## src/rtl/wash_program_ctrl.sv

```systemverilog
// Washing-machine program sequencer.
// Runs IDLE -> FILL -> WASH -> DRAIN -> FILL -> RINSE -> DRAIN -> SPIN -> DONE -> IDLE,
// with fill/drain sensor timeouts latching ERROR and abort returning to IDLE.
// Ports:
//   clk, rst_n        1 Hz clock, asynchronous active-low reset
//   start, abort      program request (IDLE only) / cancel or clear error
//   level_full/empty  tub level sensors
//   agit_compl_n      agitation sequencer status, falling edge = one cycle finished
//   agit_start        one-cycle launch pulse for one agitation cycle
//   fill_valve, drain_pump, spin   actuators
//   busy, done, error status; phase = current state code
module wash_program_ctrl #(
  parameter int unsigned WASH_REPS     = 3,
  parameter int unsigned RINSE_REPS    = 2,
  parameter int unsigned FILL_TIMEOUT  = 60,
  parameter int unsigned DRAIN_TIMEOUT = 60,
  parameter int unsigned SPIN_TIME     = 30,
  parameter int unsigned TW            = 8
) (
  input  logic       clk,
  input  logic       rst_n,
  input  logic       start,
  input  logic       abort,
  input  logic       level_full,
  input  logic       level_empty,
  input  logic       agit_compl_n,
  output logic       agit_start,
  output logic       fill_valve,
  output logic       drain_pump,
  output logic       spin,
  output logic       busy,
  output logic       done,
  output logic       error,
  output logic [2:0] phase
);

  typedef enum logic [2:0] {
    StIdle  = 3'd0,
    StFill  = 3'd1,
    StWash  = 3'd2,
    StDrain = 3'd3,
    StRinse = 3'd4,
    StSpin  = 3'd5,
    StDone  = 3'd6,
    StError = 3'd7
  } state_e;

  localparam logic [TW-1:0] FillLast  = TW'(FILL_TIMEOUT - 1);
  localparam logic [TW-1:0] DrainLast = TW'(DRAIN_TIMEOUT - 1);
  localparam logic [TW-1:0] SpinLast  = TW'(SPIN_TIME - 1);
  localparam logic [3:0]    WashTgt   = 4'(WASH_REPS);
  localparam logic [3:0]    RinseTgt  = 4'(RINSE_REPS);

  state_e        state_q, state_d;
  logic [TW-1:0] timer_q, timer_d;
  logic [3:0]    rep_q, rep_d;
  logic          rinse_q, rinse_d;
  logic          agit_prev_q;

  logic agit_start_q, agit_start_d;
  logic fill_valve_q, fill_valve_d;
  logic drain_pump_q, drain_pump_d;
  logic spin_q, spin_d;
  logic busy_q, busy_d;
  logic done_q, done_d;
  logic error_q, error_d;

  logic       fall;
  logic       agitating;
  logic [3:0] rep_inc;
  logic [3:0] rep_tgt;

  assign fall      = agit_prev_q & ~agit_compl_n;
  assign agitating = (state_q == StWash) || (state_q == StRinse);
  assign rep_inc   = rep_q + 4'd1;
  assign rep_tgt   = (state_q == StRinse) ? RinseTgt : WashTgt;

  always_comb begin
    state_d = state_q;
    rep_d   = rep_q;
    rinse_d = rinse_q;

    unique case (state_q)
      StIdle: begin
        rinse_d = 1'b0;
        if (start && !abort) state_d = StFill;
      end
      StFill: begin
        // Sensor is checked before the timeout so it wins a same-cycle tie.
        if (abort)                     state_d = StIdle;
        else if (level_full)           state_d = rinse_q ? StRinse : StWash;
        else if (timer_q >= FillLast)  state_d = StError;
      end
      StWash, StRinse: begin
        if (abort) begin
          state_d = StIdle;
        end else if (fall) begin
          rep_d = rep_inc;
          if (rep_inc >= rep_tgt) state_d = StDrain;
        end
      end
      StDrain: begin
        if (abort) begin
          state_d = StIdle;
        end else if (level_empty) begin
          if (rinse_q) begin
            state_d = StSpin;
          end else begin
            state_d = StFill;
            rinse_d = 1'b1;
          end
        end else if (timer_q >= DrainLast) begin
          state_d = StError;
        end
      end
      StSpin: begin
        if (abort)                   state_d = StIdle;
        else if (timer_q >= SpinLast) state_d = StDone;
      end
      StDone: begin
        state_d = StIdle;
      end
      StError: begin
        if (abort) state_d = StIdle;
      end
    endcase

    // Timer and rep counter restart on every state change; timer saturates.
    if (state_d != state_q) begin
      rep_d   = 4'd0;
      timer_d = '0;
    end else if (((state_q == StFill) || (state_q == StDrain) || (state_q == StSpin)) &&
                 (timer_q != '1)) begin
      timer_d = timer_q + 1'b1;
    end else begin
      timer_d = timer_q;
    end

    // Launch on entry, then once after each completed cycle still short of the target.
    agit_start_d = 1'b0;
    if (((state_d == StWash) || (state_d == StRinse)) && (state_d != state_q)) begin
      agit_start_d = 1'b1;
    end
    if (agitating && (state_d == state_q) && fall && (rep_inc < rep_tgt)) begin
      agit_start_d = 1'b1;
    end

    // Outputs are registered versions of the next-state decode.
    fill_valve_d = (state_d == StFill);
    drain_pump_d = (state_d == StDrain) || (state_d == StSpin);
    spin_d       = (state_d == StSpin);
    busy_d       = (state_d != StIdle) && (state_d != StError);
    done_d       = (state_d == StDone);
    error_d      = (state_d == StError);
  end

  always_ff @(posedge clk or negedge rst_n) begin
    if (!rst_n) begin
      state_q      <= StIdle;
      timer_q      <= '0;
      rep_q        <= 4'd0;
      rinse_q      <= 1'b0;
      agit_prev_q  <= 1'b1;
      agit_start_q <= 1'b0;
      fill_valve_q <= 1'b0;
      drain_pump_q <= 1'b0;
      spin_q       <= 1'b0;
      busy_q       <= 1'b0;
      done_q       <= 1'b0;
      error_q      <= 1'b0;
    end else begin
      state_q      <= state_d;
      timer_q      <= timer_d;
      rep_q        <= rep_d;
      rinse_q      <= rinse_d;
      agit_prev_q  <= agit_compl_n;
      agit_start_q <= agit_start_d;
      fill_valve_q <= fill_valve_d;
      drain_pump_q <= drain_pump_d;
      spin_q       <= spin_d;
      busy_q       <= busy_d;
      done_q       <= done_d;
      error_q      <= error_d;
    end
  end

  assign agit_start = agit_start_q;
  assign fill_valve = fill_valve_q;
  assign drain_pump = drain_pump_q;
  assign spin       = spin_q;
  assign busy       = busy_q;
  assign done       = done_q;
  assign error      = error_q;
  assign phase      = state_q;

endmodule

```

## config.mk

```make
export PLATFORM = asap7
export DESIGN_NAME = wash_program_ctrl
export DESIGN_NICKNAME = d
export VERILOG_FILES = /design/src/rtl/wash_program_ctrl.sv
export SDC_FILE = /design/constraint.sdc
export NUM_CORES = 1
export LEC_CHECK = 0
export ABC_AREA = 1
export BUFFER_PORTS_ARGS = -buffer_cell BUFx2_ASAP7_75t_R
export CORE_MARGIN = 2.5
export CORE_UTILIZATION = 53
export CORNER = BC
export DETAILED_ROUTE_END_ITERATION = 10
export PLACE_DENSITY = 0.82
export SYNTH_ARGS = -nofsm -noshare
export SYNTH_HDL_FRONTEND = slang
export SYNTH_SLANG_ARGS = --single-unit
```

## constraint.sdc

```tcl
# times in ps, capacitances in fF
create_clock -name clk -period 273 [get_ports clk]
set_clock_uncertainty 20 [all_clocks]
set_input_delay 13.65 -clock clk [delete_from_list [all_inputs] [get_ports clk]]
set_output_delay 13.65 -clock clk [all_outputs]
set_load 0.5 [all_outputs]
```

==> metrics.md, run 1 <==
| Metric | Value |
|---|---|
| Port buffer count | 16 |
| Fin cells | 296 |
| Insertion delay to the later sink of the worst-skew pair | 37 ps |
| Number of global-route vias before repair | 1,497 |
| Final min period | ~260 ps |
| Internal power | 0.136 mW |
| Placeable Area | approximately 43 um^2 |
| Design area | 29.3 um^2 |
| Gp weighted congestion | 0.541 |
| Flop pwr share | roughly two fifths |
| CP required | around 280 ps |
| Die ar. | 137 um^2 |
| Final Max Tran Viols | 0 |
| Status | completed |
| Setup Slack @ Placement | between 10 and 15 ps |
| Leak Pwr | 15.5 nW |
| Via density per instance | 5.39 |
| Global-route wire length before repair | 682 um |
| Worst Setup End Kind | register |
| IO Count | 17 |
| Achievable Freq | 3.80 GHz |
| Final Hold Fails | 0 |
| Unique masters post-synth | 26 |
| Placed Cells | 273 |
| Final period utilization | 96.5% |
| TritonCTS Buffers | 3 |
| Total track usage | 3.74% |
| Initial Util | 55.0% |
| Fin util | roughly two thirds |
| Clk network pwr share | 25.8% |
| Maximum level of the CTS H-tree | 1 |
| Max-capacitance violation count | 0 |
| Pwr Density | 7950 mW/mm^2 |
| Avg Cell Area, Syn | 0.129 um^2 |
| Max_slew headroom | 74.2% |
| Post-DP HPWL | around 320 um |
| Largest net degree at the start of global routing | 25 |
| Synth area leader | DFFASRHQNx1 |
| Mapped Cells | 183 |
| Drt total wl | approximately 400 um |
| Worst-path clk slew | 32 ps |
| Final ANT Viol Nets | 0 |
| Die X-Extent | about 12 um |
| Critical Path AT | 270 ps |
| Congestion Overflow GR | 0 |
| Register area share after synthesis | between 30% and 40% |
| Diode count | 0 |
| Final worst slack | roughly 9.5 ps |
| # rows | 24 |
| Net Sw Frac | 41.4% |
| Routed vias | 1,595 |
| Synth warnings | 1 |
| CTS tree | done |
| #FFs+latches synth | 24 |
| Crit-path max FO | 5 |
| Clock Path Buffers | 2 |
| Routed WL per cell | 1.36 um |
| Area added between synthesis and finish | 23.6% |
| Psw | 0.0966 mW |
| Area share of the largest cell type after synthesis | 38.4% |
| M4 wire len | 40 um |
| RSZ-0062 raised after global routing | false |
| Max VDD drop | about 0.0026 V |
| Root Buffer | BUFx2 |
| CP Class | reg -> reg |
| Layout Nets | 256 |
| Largest cells by area after synthesis | DFFASRHQNx1 38%, NOR2x1 9.6%, NAND2x1 8.5% |
| Routed wl M3 | 203 um |
| Detailed-route DRC error count | 0 |
| Setup Viol. Count Final | 0 |
| Highest-count cells in the layout ignoring fill and taps | 34 x INVx1, 34 x BUFx2, 26 x NOR2x1 |
| Share of cells above drive strength 1 | 31.0% |
| Setup TNS Final | 0 ps |
| Initial drt markers | 34 |
| CTS sink count | 24 |
| DR pass1 iterations | 2 |
| Post-synthesis cell area | 23.7 um^2 |
| Slew of the pin with the lowest slew margin | 82.7 ps |
| Die H | roughly 12 um |
| CP startpoint kind | register |
| Min-delay worst type | in -> reg |
| DP Area | about 27 um^2 |
| Wl on M2 | 146 um |
| Comb power frac | 34.2% |
-- power groups by stage --
| stage | sequential, mW | clock (mW) | combinational, mW |
|---|---|---|---|
| 2_1_floorplan | 0.0949 | 0 | 0.0603 |
| 3_3_place_gp | 0.0954 | 0 | 0.0721 |
| 3_5_place_dp | 0.0955 | 0 | 0.0723 |
| 4_1_cts | 0.0929 | 0.0602 | 0.0768 |
| 5_1_grt | 0.0938 | 0.0637 | 0.0836 |
| 6_report | 0.0932 | 0.0601 | 0.0797 |
-- state kept, by name (all words and copies together) (netlist names) --
signal and cells:
busy 1, drain_pump 1, done 1, phase 3
rinse_q 1, error 1, fill_valve 1, agit_prev_q 1
rep_q 4, timer_q 8, agit_start 1, spin 1
-- repair_timing --
item,4_1_cts,5_1_grt
gates resized for setup,0,4
hold buffers,15,0
setup buffers,0,3
setup endpoints to repair,0,10
hold endpoints to repair,33,0
-- cells by family (layout without fill, tap and decap cells) --
kind of cell	after synthesis	count (layout)	synth area share (%)
AOI/OAI and AO/OA	37	37	17.0
xor gates and xnor gates	10	10	6.83
buffers and inverters	41	82	9.48
DFF	24	24	38.4
other	1	24	0.185
and+or+nand+nor	70	71	28.1
-- layout make-up --
class	count	area, um^2
Clock buffer	3	0.219
Fill cell	237	13.7
Clock inverter	1	0.0729
Sequential cell	24	9.10
Timing Repair Buffer	41	3.13
Tap cell	48	1.40
Inverter	37	1.75
Multi-Input combinational cell	118	12.6
Tie cell	24	1.05
-- worst paths after layout --
path	from	endpoint	slack (ps)	cells past startpoint
worst max-delay path	phase[1]	agit_start	10	13
worst min-delay path	agit_compl_n	agit_prev_q	2	5
worst max register to register	phase[1]	agit_start	10	13
worst min register to register	rinse_q	rinse_q	25	1
max in group asynchronous	rst_n	agit_prev_q	183	5
min in group asynchronous	rst_n	timer_q[7]	6	5
-- layer usage --
layer	up-vias	part of all wire, %	global-route usage, %
M7	-	0	0
M6	0	0	0
M5	0	3.2	1.29
M4	12	9.9	1.44
M3	49	50	7.77
M2	871	36	7.57
M1	663	-	-
-- synth_stat cells --
cell / count
NAND3x1: 2
AO21x1: 7
OAI21x1: 12
NOR2x2: 4
AND3x1: 6
INVx2: 1
BUFx6f: 3
AND4x1: 1
BUFx2: 1
TIEHIx1: 1
OA21x2: 6
INVx3: 1
INVx6: 1
AND2x2: 5
XNOR2x2: 1
XOR2x1: 1
DFFASRHQNx1: 24
XOR2x2: 8
NAND2x1: 23
NOR3x1: 1
NOR2x1: 26
OA211x2: 1
OR4x1: 1
AOI21x1: 11
INVx1: 34
NAND2x2: 1
-- per-stage QoR --
step,hold slack (ps),power (mW)
finish,2.11,0.233
global route,2.17,0.241
CTS,1.94,0.230
detailed placement,-3.27,0.168
global placement,-3.37,0.167
floorplan,-32.1,0.155
-- worst max-delay path: stages, from the launching register on --
cell and delay (ps):
DFFASRHQNx1 63, NAND2x2 23, NOR2x2 13, INVx1 11, AND2x2 16, NAND2x1 7, AOI21x1 11, AOI21x1 13
BUFx3 19, INVx1 13, OAI21x1 11, NOR2x1 11, OAI21x1 10, NAND2x1 10
Note: power is estimated with default switching activity, not from simulation.
==> run 2, diff against run 1 <==
CORE_UTILIZATION = 59   (was 53)
PLACE_DENSITY = 0.86   (was 0.82)
clock period = 300 ps   (was 273 ps; I/O delays follow)
==> metrics.md, run 2 (synthesis results as in run 1) <==
| Metric | Value |
|---|---|
| TritonCTS Buffers | 3 |
| Post-DP HPWL | approximately 330 um |
| Design area | about 28 um^2 |
| Root Buffer | BUFx2 |
| Commonest non-fill, non-tap cell in the layout | INVx1 |
| Final worst slack | between 10 and 15 ps |
| Clock Path Buffers | 2 |
| RSZ-0062 raised after global routing | false |
| Global-route wire length before repair | 663 um |
| CP Class | reg -> reg |
| Diode count | 0 |
| Initial Util | between 60 and 70% |
| DP Area | approximately 27 um^2 |
| Setup Viol. Count Final | 0 |
| Routed vias | 1,587 |
| Slew of the pin with the lowest slew margin | between 70 and 80 ps |
| Crit-path max FO | 9 |
| Reg with most FFs | timer_q |
| Detailed-route DRC error count | 0 |
| Die H | 11.3 um |
| Pwr Density | 7120 mW/mm^2 |
| Final period utilization | 96.0% |
| Leak Pwr | 14.2 nW |
| Routed WL per cell | about 1.4 um |
| Routed wl M3 | 193 um |
| # rows | 22 |
| Wl on M2 | 137 um |
| CP startpoint kind | register |
| Critical Path AT | 291 ps |
| Initial drt markers | 39 |
| Worst-path clk slew | 27 ps |
| Placeable Area | 37.2 um^2 |
| Layout Nets | 246 |
| Uppermost layer routed | M5 |
| Via density per instance | 5.65 |
| Setup Slack @ Placement | between 15 and 20 ps |
| Final Hold Fails | 0 |
| Largest net degree at the start of global routing | 25 |
| Congestion Overflow GR | 0 |
| Achievable Freq | approximately 3.5 GHz |
| Min-delay worst type | in -> async |
| Highest-count cells in the layout ignoring fill and taps | 34 x INVx1, 32 x BUFx2, 26 x NOR2x1 |
| Gp weighted congestion | 0.488 |
| Insertion delay to the later sink of the worst-skew pair | 36 ps |
| Die X-Extent | 11.3 um |
| Max-capacitance violation count | 0 |
| Area added between synthesis and finish | 18.5% |
| Max_slew headroom | around three quarters |
| Max reg flops | 8 |
| Placed Cells | around 270 |
| IO Count | 17 |
| Maximum level of the CTS H-tree | 1 |
| CTS tree | done |
| Final ANT Viol Nets | 0 |
| Setup TNS Final | 0 ps |
| Fin util | between 70% and 80% |
| Total track usage | 3.89% |
| M4 wire len | 51 um |
| DR pass1 iterations | 4 |
| Final Max Tran Viols | 0 |
| Post_cts resized | 0 |
| Worst Setup End Kind | register |
| Die ar. | about 130 um^2 |
| CTS sink count | 24 |
| Final min period | 288 ps |
| Number of fillers in the final layout | 193 |
| Share of cells above drive strength 1 | 27.0% |
| Max VDD drop | 0.00271 V |
| Status | completed |
| Number of global-route vias before repair | 1,509 |
| Drt total wl | 392 um |
| CP required | 303 ps |
| Port buffer count | 16 |
| Fin cells | about 280 |
## run 2: worst paths after layout
path                           from           to  slack (ps)  cells past startpoint
max                        phase[1]   timer_q[1]          12                     11
min                           rst_n   fill_valve         0.4                      4
max reg2reg                phase[1]   timer_q[1]          12                     11
min reg2reg                 rinse_q      rinse_q          36                      2
max in group asynchronous     rst_n  agit_prev_q         222                      4
min in group clk              start     phase[0]           4                      5
## run 2: timing repair
item,CTS,global route
endpoints found under the hold margin,32,0
hold buffers,13,0
setup buffers,0,0
## run 2: layer usage
layer,global-route usage (%),up-vias
M1,-,640
M2,8.03,849
M3,7.90,87
M4,1.95,11
M5,0.978,0
M6,0,0
M7,0,-
## run 2: area by class of cell
| type | instances | area, um^2 | area share, % |
|---|---|---|---|
| timing repair buffer | 32 | 2.38 | 8.47 |
| tie | 24 | 1.05 | 3.74 |
| multi-input combinational | 117 | 12.3 | 43.8 |
| tap | 44 | 1.28 | 4.57 |
| sequential | 24 | 9.10 | 32.4 |
| inverter | 37 | 1.74 | 6.18 |
| clock buffer | 3 | 0.219 | 0.779 |
## run 2: critical path, cell delays in order, from the launching register on
cell	delay, ps
DFFASRHQNx1	63
NAND2x1	31
NOR2x2	15
INVx1	11
AND2x2	16
NAND2x1	7
AOI21x1	11
AOI21x1	21
XOR2x1	25
NOR2x2	16
NAND2x2	22
NOR2x1	12
## run 2: report_power, final
part,internal (mW),switching (mW),leakage (nW),total (mW)
combinational,0.0266,0.0404,11.7,0.0671
sequential,0.0782,0.00679,2.45,0.0850
clock,0.0138,0.0340,0.130,0.0477
## run 2: per-stage QoR
stage	total power, mW	hold slack, ps
3_3_place_gp	0.150	-2.14
4_1_cts	0.200	1.20
2_1_floorplan	0.141	-30.8
5_1_grt	0.207	1.14
3_5_place_dp	0.151	-1.81
6_report	0.200	0.380
==> run 3, diff against run 2 <==
REMOVE_ABC_BUFFERS = 1   (was default)
==> metrics.md, run 3 (synthesis results as in run 1) <==
| Metric | Value |
|---|---|
| Status | completed |
| Worst path slowest cell | DFFASRHQNx1 |
| Routed vias | 1,581 |
| Layout Nets | 247 |
| Final Hold Fails | 0 |
| DP Area | around 27 um^2 |
| RSZ-0062 raised after global routing | false |
| Final ANT Viol Nets | 0 |
| Max-capacitance violation count | 0 |
| Root Buffer | BUFx2 |
| Clock Path Buffers | 2 |
| Max reg flops | 8 |
| Worst r2r path cells | 11 |
| Worst setup path startpoint | phase[1] |
| Crit-path max FO | 9 |
| Congestion Overflow GR | 0 |
| Stages on worst setup path | 11 |
| Slew of the pin with the lowest slew margin | between 80 and 90 ps |
| CP startpoint kind | register |
| Gp weighted congestion | 0.540 |
| # rows | 22 |
| Post-CTS Setup Inserts | 0 |
| Net Sw Frac | 38.1% |
| Flop pwr share | 39.2% |
| Setup Slack @ Placement | 19.4 ps |
| Clk network pwr share | ~30% |
| CP required | 303 ps |
| Die H | 11.3 um |
| Critical Path Sink | timer_q[5] |
| R2R Setup Slk | 14 ps |
| Design area | ~28 um^2 |
| DR pass1 iterations | 2 |
| Detailed-route DRC error count | 0 |
| Highest-count cells in the layout ignoring fill and taps | 34 x INVx1, 33 x BUFx2, 26 x NOR2x1 |
| Comb power frac | 31.2% |
| Diode count | 0 |
| Psw | 0.0824 mW |
| Internal power | ~0.13 mW |
| Post-DP HPWL | around 320 um |
| Number of global-route vias before repair | 1,461 |
| Area added between synthesis and finish | 19.5% |
| Initial Util | 63.7% |
| Final min period | 286 ps |
| IO Count | 17 |
| Worst Path Buf+Inv | 1 |
| Worst r2r src | phase[1] |
| Reg with most FFs | timer_q |
| TritonCTS Buffers | 3 |
| Max VDD drop | 0.00292 V |
| Drt total wl | ~390 um |
| CTS sink count | 24 |
| Initial drt markers | 19 |
| Achievable Freq | ~3.5 GHz |
| Placeable Area | 37.2 um^2 |
| Total track usage | 3.90% |
| Die ar. | 129 um^2 |
| Reg-to-reg endpoint | timer_q[5] |
| CP peak stage delay | 64 ps |
| Worst Setup End Kind | register |
| CTS tree | done |
| Total Power | 0.216 mW |
| Max_slew headroom | 74.8% |
| Pwr Density | ~7600 mW/mm^2 |
| Crit-path cells | NAND2x1 > NOR2x2 > INVx1 > AND2x2 > NAND2x1 > AOI21x1 > AOI21x1 > XOR2x1 > NOR2x2 > NAND2x2 > NOR2x1 |
| Final period utilization | 95.2% |
| Largest net degree at the start of global routing | 25 |
| Worst-path clk slew | 28 ps |
| Routed WL per cell | approximately 1.4 um |
| Port buffer count | 16 |
| Setup TNS Final | 0 ps |
| Final worst slack | ~14 ps |
| Maximum level of the CTS H-tree | 1 |
| Setup Viol. Count Final | 0 |
| Min-delay worst type | in -> reg |
| Die X-Extent | 11.3 um |
| Leak Pwr | about 14 nW |
| Final Max Tran Viols | 0 |
| Critical Path AT | 289 ps |
| Share of cells above drive strength 1 | 27.6% |
| CP Class | reg -> reg |
| Commonest non-fill, non-tap cell in the layout | INVx1 |
| Insertion delay to the later sink of the worst-skew pair | 36 ps |
| Worst path top cell family by delay | simple AND/OR/NAND/NOR gates |
| Via density per instance | 5.59 |
| Global-route wire length before repair | 646 um |
-- run 3: changes by cell type in the layout (fill, tap and decap cells not counted) --
| cell | delta |
|---|---|
| BUFx2 | +1 |
| BUFx8 | +1 |
-- run 3: per-stage QoR --
step                      utilization (%)  instances  hold slack, ps
after global routing                 76.1        283            1.74
after CTS                            76.1        283            1.90
after detailed placement             72.3        265           -1.98
final                                76.1        283            3.28
after floorplan                         -        202           -30.8
after global placement               72.3        265           -2.15
-- run 3: worst min path at each step --
stage | start | endpoint | cells after the start
after floorplan | rst_n | agit_prev_q | 0
after global placement | agit_compl_n | agit_prev_q | 1
after detailed placement | agit_compl_n | agit_prev_q | 1
after CTS | start | phase[0] | 5
after global routing | level_empty | rinse_q | 6
final | start | phase[0] | 5
-- run 3: what timing repair did --
| item | CTS | global route |
|---|---|---|
| gates resized for setup | 0 | 0 |
| endpoints found under the setup margin | 0 | 0 |
| hold buffers | 14 | 0 |
| hold endpoints to repair | 33 | 0 |
-- run 3: cell type report --
class / instances / area [um^2]
Inverter: 37 / 1.74
Sequential cell: 24 / 9.10
Fill cell: 202 / 8.89
Tie cell: 24 / 1.05
Tap cell: 44 / 1.28
Multi-Input combinational cell: 117 / 12.3
Timing Repair Buffer: 33 / 2.45
Clock buffer: 4 / 0.394
-- run 3: per-layer routing --
layer / routed length, um / GRT usage [%] / vias up
M3: 203 / 8.16 / 67
M2: 130 / 7.69 / 858
M4: 46 / 2.01 / 12
M5: 8 / 1.01 / 0
M6: 0 / 0 / 0
M1: - / - / 644
M7: 0 / 0 / -
-- run 3: power by group through the flow --
stage / combinational (mW) / sequential (mW) / clock (mW)
after floorplan: 0.0517 / 0.0879 / 0
after global placement: 0.0630 / 0.0869 / 0
after detailed placement: 0.0642 / 0.0872 / 0
after CTS: 0.0677 / 0.0847 / 0.0647
after global routing: 0.0711 / 0.0852 / 0.0687
final: 0.0674 / 0.0848 / 0.0639
-- run 3: tightest hold or removal path, cell delays in order --
cell	delay (ps)
BUFx2	11
BUFx2	12
OA21x2	15
INVx1	5
AOI21x1	13
